## src/rtl/reg_file_if.sv

```systemverilog
// reg_file port bundle: read ports, write port,
// pending scoreboard and stall.
interface reg_file_if #(
  parameter int DATA_W = 32
);
  logic [4:0]        RA1;
  logic [4:0]        RA2;
  logic              RA1_USE;
  logic              RA2_USE;
  logic [DATA_W-1:0] RD1;
  logic [DATA_W-1:0] RD2;
  logic              WE;
  logic [4:0]        WA;
  logic [DATA_W-1:0] WD;
  logic              PEND_SET;
  logic [4:0]        PEND_RA;
  logic [31:0]       PEND;
  logic              STALL;

  modport master (
    output RA1, RA2, RA1_USE, RA2_USE,
    output WE, WA, WD, PEND_SET, PEND_RA,
    input  RD1, RD2, PEND, STALL
  );

  modport slave (
    input  RA1, RA2, RA1_USE, RA2_USE,
    input  WE, WA, WD, PEND_SET, PEND_RA,
    output RD1, RD2, PEND, STALL
  );
endinterface

```

## src/rtl/reg_file.sv

```systemverilog
// 32-entry register file, 2R/1W, with a pending
// scoreboard for multi-cycle producers and a stall flag.
module reg_file #(
  parameter int DATA_W = 32,
  parameter bit BYPASS = 1'b1
) (
  input logic      CLK,
  input logic      RSTN,
  reg_file_if.slave bus
);

  logic [DATA_W-1:0] r_regs [1:31];
  logic [31:1]       r_pend;

  logic w_wr;
  logic w_set;
  logic w_hit1;
  logic w_hit2;
  logic w_haz1;
  logic w_haz2;
  logic [31:0] w_pend;
  logic [DATA_W-1:0] w_rd1;
  logic [DATA_W-1:0] w_rd2;

  assign w_wr  = bus.WE && (bus.WA != 5'd0);
  assign w_set = bus.PEND_SET && (bus.PEND_RA != 5'd0);

  assign w_hit1 = BYPASS && bus.WE
                  && (bus.WA == bus.RA1);
  assign w_hit2 = BYPASS && bus.WE
                  && (bus.WA == bus.RA2);

  assign w_pend = {r_pend, 1'b0};

  // register storage; r0 is never stored
  always_ff @(posedge CLK or negedge RSTN) begin
    if (!RSTN) begin
      for (int i = 1; i < 32; i++)
        r_regs[i] <= '0;
    end else if (w_wr) begin
      r_regs[bus.WA] <= bus.WD;
    end
  end

  // scoreboard: write-back clears, issue sets; set wins
  always_ff @(posedge CLK or negedge RSTN) begin
    if (!RSTN) begin
      r_pend <= '0;
    end else begin
      for (int i = 1; i < 32; i++) begin
        if (w_set && (bus.PEND_RA == 5'(i)))
          r_pend[i] <= 1'b1;
        else if (w_wr && (bus.WA == 5'(i)))
          r_pend[i] <= 1'b0;
      end
    end
  end

  // read port 1: r0, then forwarded write, then storage
  always_comb begin
    w_rd1 = '0;
    if (bus.RA1 == 5'd0)
      w_rd1 = '0;
    else if (w_hit1)
      w_rd1 = bus.WD;
    else
      w_rd1 = r_regs[bus.RA1];
  end

  // read port 2: r0, then forwarded write, then storage
  always_comb begin
    w_rd2 = '0;
    if (bus.RA2 == 5'd0)
      w_rd2 = '0;
    else if (w_hit2)
      w_rd2 = bus.WD;
    else
      w_rd2 = r_regs[bus.RA2];
  end

  // a pending operand stalls unless forwarded this cycle
  always_comb begin
    w_haz1 = bus.RA1_USE && w_pend[bus.RA1] && !w_hit1;
    w_haz2 = bus.RA2_USE && w_pend[bus.RA2] && !w_hit2;
  end

  assign bus.RD1   = w_rd1;
  assign bus.RD2   = w_rd2;
  assign bus.PEND  = w_pend;
  assign bus.STALL = w_haz1 || w_haz2;

endmodule

```

## src/flat_wrapper.sv

```systemverilog
// flat-port wrapper written by rule: the top's interface ports become plain ports
module reg_file_flat 
#(
  parameter int DATA_W = 32,
  parameter bit BYPASS = 1'b1
)
  (CLK, RSTN, bus_RA1, bus_RA2, bus_RA1_USE, bus_RA2_USE, bus_WE, bus_WA, bus_WD, bus_PEND_SET, bus_PEND_RA, bus_RD1, bus_RD2, bus_PEND, bus_STALL);
  reg_file_if #(.DATA_W(DATA_W)) bus_i ();
  input logic CLK;
  input logic RSTN;
  input wire logic [$bits(bus_i.RA1)-1:0] bus_RA1;
  input wire logic [$bits(bus_i.RA2)-1:0] bus_RA2;
  input wire logic [$bits(bus_i.RA1_USE)-1:0] bus_RA1_USE;
  input wire logic [$bits(bus_i.RA2_USE)-1:0] bus_RA2_USE;
  input wire logic [$bits(bus_i.WE)-1:0] bus_WE;
  input wire logic [$bits(bus_i.WA)-1:0] bus_WA;
  input wire logic [$bits(bus_i.WD)-1:0] bus_WD;
  input wire logic [$bits(bus_i.PEND_SET)-1:0] bus_PEND_SET;
  input wire logic [$bits(bus_i.PEND_RA)-1:0] bus_PEND_RA;
  output wire logic [$bits(bus_i.RD1)-1:0] bus_RD1;
  output wire logic [$bits(bus_i.RD2)-1:0] bus_RD2;
  output wire logic [$bits(bus_i.PEND)-1:0] bus_PEND;
  output wire logic [$bits(bus_i.STALL)-1:0] bus_STALL;
  assign bus_i.RA1 = bus_RA1;
  assign bus_i.RA2 = bus_RA2;
  assign bus_i.RA1_USE = bus_RA1_USE;
  assign bus_i.RA2_USE = bus_RA2_USE;
  assign bus_i.WE = bus_WE;
  assign bus_i.WA = bus_WA;
  assign bus_i.WD = bus_WD;
  assign bus_i.PEND_SET = bus_PEND_SET;
  assign bus_i.PEND_RA = bus_PEND_RA;
  assign bus_RD1 = bus_i.RD1;
  assign bus_RD2 = bus_i.RD2;
  assign bus_PEND = bus_i.PEND;
  assign bus_STALL = bus_i.STALL;
  reg_file #(.DATA_W(DATA_W), .BYPASS(BYPASS)) u_core (.CLK(CLK), .RSTN(RSTN), .bus(bus_i));
endmodule
```

## config.mk

```make
export PLATFORM = asap7
export DESIGN_NAME = reg_file_flat
export DESIGN_NICKNAME = d
export VERILOG_FILES = /design/src/rtl/reg_file_if.sv /design/src/rtl/reg_file.sv /design/src/flat_wrapper.sv
export SDC_FILE = /design/constraint.sdc
export NUM_CORES = 2
export LEC_CHECK = 0
export BUFFER_PORTS_ARGS = -buffer_cell BUFx4_ASAP7_75t_R
export CORE_ASPECT_RATIO = 1.25
export CORE_MARGIN = 1
export CORE_UTILIZATION = 57
export CORNER = TC
export DETAILED_ROUTE_END_ITERATION = 7
export PLACE_DENSITY = 0.9
export SYNTH_ARGS = -nofsm -noshare
export SYNTH_HDL_FRONTEND = slang
export SYNTH_SLANG_ARGS = --single-unit
```

## constraint.sdc

```tcl
# times in ps, capacitances in fF
create_clock -name CLK -period 250 [get_ports CLK]
set_input_delay 12.5 -clock CLK [delete_from_list [all_inputs] [get_ports CLK]]
set_output_delay 12.5 -clock CLK [all_outputs]
set_load 1 [all_outputs]
```

==> qor.yml <==
run_status: "finished with violations"
violations: "negative setup slack"
synth_xor_area_share_pct: 0.135
pin_count: 155
timing.hold.worst.class: "in2reg"
largest_family_of_logic_cells_by_synthesized_area: "compound AO/OA/AOI/OAI gates"
m3_wirelength_um: 16000
yosys_register_bits: 1023
hold_slack_ps: 8.91
via_count_of_the_first_global_routing_pass: 78266
dr.pass1.iters: 7
syn-instance-count: 7229
area.growth.synth_to_final_pct: 23.2
gr-usage-all-layers_pct: 22.0
post_synth.cell_area_avg_um2: 0.131
crit_slowest_cell: "DFFASRHQNx1"
m4_length_um: 8290
wire_length_of_the_first_global_routing_pass_um: 48800
global_route.overflow_total: 0
timing.critical_path.max_delay_family: "compound AO/OA/AOI/OAI gates"
tritoncts: "done"
core.rowCount: 168
postSynth.asyncResetShare_pct: 100
die_width_um: 38.5
period_share_pct: 157
fp.dieArea_um2: 1830
synthSimpleGateAreaFrac_pct: 22.0
timing.hold.worst_path_depth: 5
finalWeightedCongestion: 0.677
worstPathRequired_ps: 238
totalWireLength_um: 34800
initial_core_util_pct: 57.3
crit_path_from: "u_core.r_regs[788]"
synth_area_leaders: "DFFASRHQNx1 41%, AO21x1 12%, OA211x2 9.4%"
avgViaCountPerCell: 8.87
cp_common_cell: "OA211x2"
vdd.ir_drop.worst_uv: 11400
synth-seq-area-share_pct: 40.9
core-area_um2: 1650
mappedNetlistArea_um2: 948
cts.sink_count: 1023
worst_path_largest_cell_delay_ps: 66
grt_start_max_net_pins: 112
ys_warns: 1
wirelength_m2_um: 6960
worst_skew_pair.late_latency_ps: 99
ctsLongestPathBuffers: 3
yosys.area.top_type_share_pct: 40.9
finish.net_count: 9521
cts_made_buffers: 52
finalSetupViolCount: 65
fmaxAchievable_mhz: 2540
maxCapViolations: 0
critPathCaptureType: "output pin"
skew_ps: 0
critical_path_buf_inv_count: 1
drt-initial-drc-count: 3564
timing.critical_path.depth: 7
diodes: 0
timing.critical_path.cells: "NAND2x1 -> OA211x2 -> OR3x1 -> OA211x2 -> AO21x1 -> AO32x2 -> BUFx6f"
rr_startpoint: "u_core.r_regs[799]"
ant_nets: 0
hold_path.startpoint: "bus_WD[19]"
number_of_slew_limit_violations_in_the_final_report: 0
clockRootBuffer: "BUFx16f"
criticalPathCategory: "reg2out"
layout_min_cycle_time_ps: 393
drive_gt1_share_pct: 35.7
netlist.top_cell.by_area: "DFFASRHQNx1"
vias: 88014
power.static_leakage_nw: 891
rsz0062_at_grt: "yes"
timing.critical_path.from_type: "flip-flop"
drt_drc_violations_left: 0
synth_ff_type: "DFFASRHQNx1"
synth_compound_gate_area_share_pct: 28.6
adder_cell_share_of_the_synthesized_area_pct: 0
netlist-cell-type-count: 43
timing.max_slew.rel_slack_pct: 3.92
finalWorstSetupSlack_ps: -143
clkSlewWorstSetupHoldPaths_ps: 19
die_h_um: 47.6
post-layout-total-power_mw: 18.2
worst-r2r-cell-count: 5
powerDensity_nw_per_um2: 15600
critPathArrivalTime_ps: 381
critical_path.max_fanout: 2
report.final.hold_viol_count: 0
htreeDepth: 2
pin_slew_with_the_least_headroom_to_its_limit_ps: 307
detailed_place_hpwl_um: 23100
routedWlPerCell_um: 3.51
input_output_buffers: 153
## repair_timing
action,4_1_cts,5_1_grt
gates resized for setup,177,5
hold endpoints to repair,1537,0
hold buffers,141,0
setup endpoints to repair,92,70
pin swaps,276,119
setup buffers,77,28
## sequential cells by signal (all words and copies together) (netlist names)
| signal | cells |
|---|---|
| u_core.r_pend | 31 |
| u_core.r_regs | 992 |
## layout by cell type (no fill, tap or decap), types with 52 or more instances in the layout
cell type	count
AND2x2	354
BUFx4	62
NOR2x1	880
OR2x2	92
BUFx2	142
TIEHIx1	1023
OR3x1	119
NAND2x1	716
DFFASRHQNx1	1023
OAI21x1	68
BUFx6f	340
BUFx3	1271
BUFx24	52
AO21x1	1348
INVx1	491
OR4x1	87
OA211x2	762
AND3x1	100
OA21x2	111
## Yosys cell counts (16+ instances only)
library cell	count
AO21x1	1348
DFFASRHQNx1	1023
NOR2x1	880
OA211x2	762
NAND2x1	716
BUFx2	621
INVx1	516
AND2x2	354
OR3x1	119
OA21x2	111
AND3x1	101
OR2x2	92
OR4x1	87
BUFx3	78
OAI21x1	68
AO32x1	53
AO221x1	47
AOI22x1	47
AOI211x1	43
OA31x2	30
OAI22x1	26
BUFx4f	16
## tightest hold or removal path: stages
cell	delay, ps
BUFx2	15
BUFx2	17
BUFx4	30
AND2x2	25
AO21x1	17
## per-layer routing
metal / vias up / share of wire, % / track usage, %
M7: - / 0.35 / 0.596
M6: 44 / 0.99 / 0.983
M5: 303 / 9.0 / 11.7
M4: 2488 / 24 / 12.7
M3: 12834 / 46 / 42.8
M2: 44232 / 20 / 40.9
M1: 28113 / - / -
## layout make-up
type / count / area, µm²
flip-flops and latches: 1023 / 388
clock inverters: 34 / 3.63
inverters: 522 / 23.6
multi-input cells: 4953 / 481
repair buffers: 1887 / 190
clock buffers: 62 / 24.2
fillers: 5611 / 486
well taps: 421 / 12.3
tie cells: 1024 / 44.8
## kinds of logic (layout without fill, tap and decap cells)
| group | count (synthesis) | after routing |
|---|---|---|
| other cells | 2 | 1024 |
| flops | 1023 | 1023 |
| xor+xnor | 8 | 8 |
| simple gates | 2364 | 2364 |
| compound gates | 2581 | 2581 |
| buf+inv | 1251 | 2505 |
## power breakdown
group          switching, mW  leakage (nW)  internal [mW]  total (mW)
Sequential             0.965           185           5.84        6.81
Combinational           3.22           664           4.11        7.33
Clock                   1.86          43.0           2.25        4.11
Total                   6.04           891           12.2        18.2
## through the flow
step / setup TNS (ps) / std cells / cell area [µm²] / setup WS (ps) / util, %
global route: -8668 / 9926 / 1170 / -150 / 70.6
detailed placement: -20107 / 9599 / 1120 / -101 / 67.6
floorplan: -0.0159 / 8251 / 993 / -0.00286 / -
finish: -8289 / 9926 / 1170 / -143 / 70.6
global placement: -17309 / 9599 / 1120 / -101 / 67.6
CTS: -8605 / 9900 / 1170 / -152 / 70.5
## worst paths after layout
kind                                            to  slack [ps]
worst max-delay path                   bus_RD1[20]        -143
worst min-delay path            u_core.r_regs[915]           9
worst max register to register  u_core.r_regs[799]          70
worst min register to register    u_core.r_pend[4]          73
max in group asynchronous       u_core.r_regs[799]          16
min in group asynchronous       u_core.r_regs[738]          10
Power figures use the tool's default switching activity.
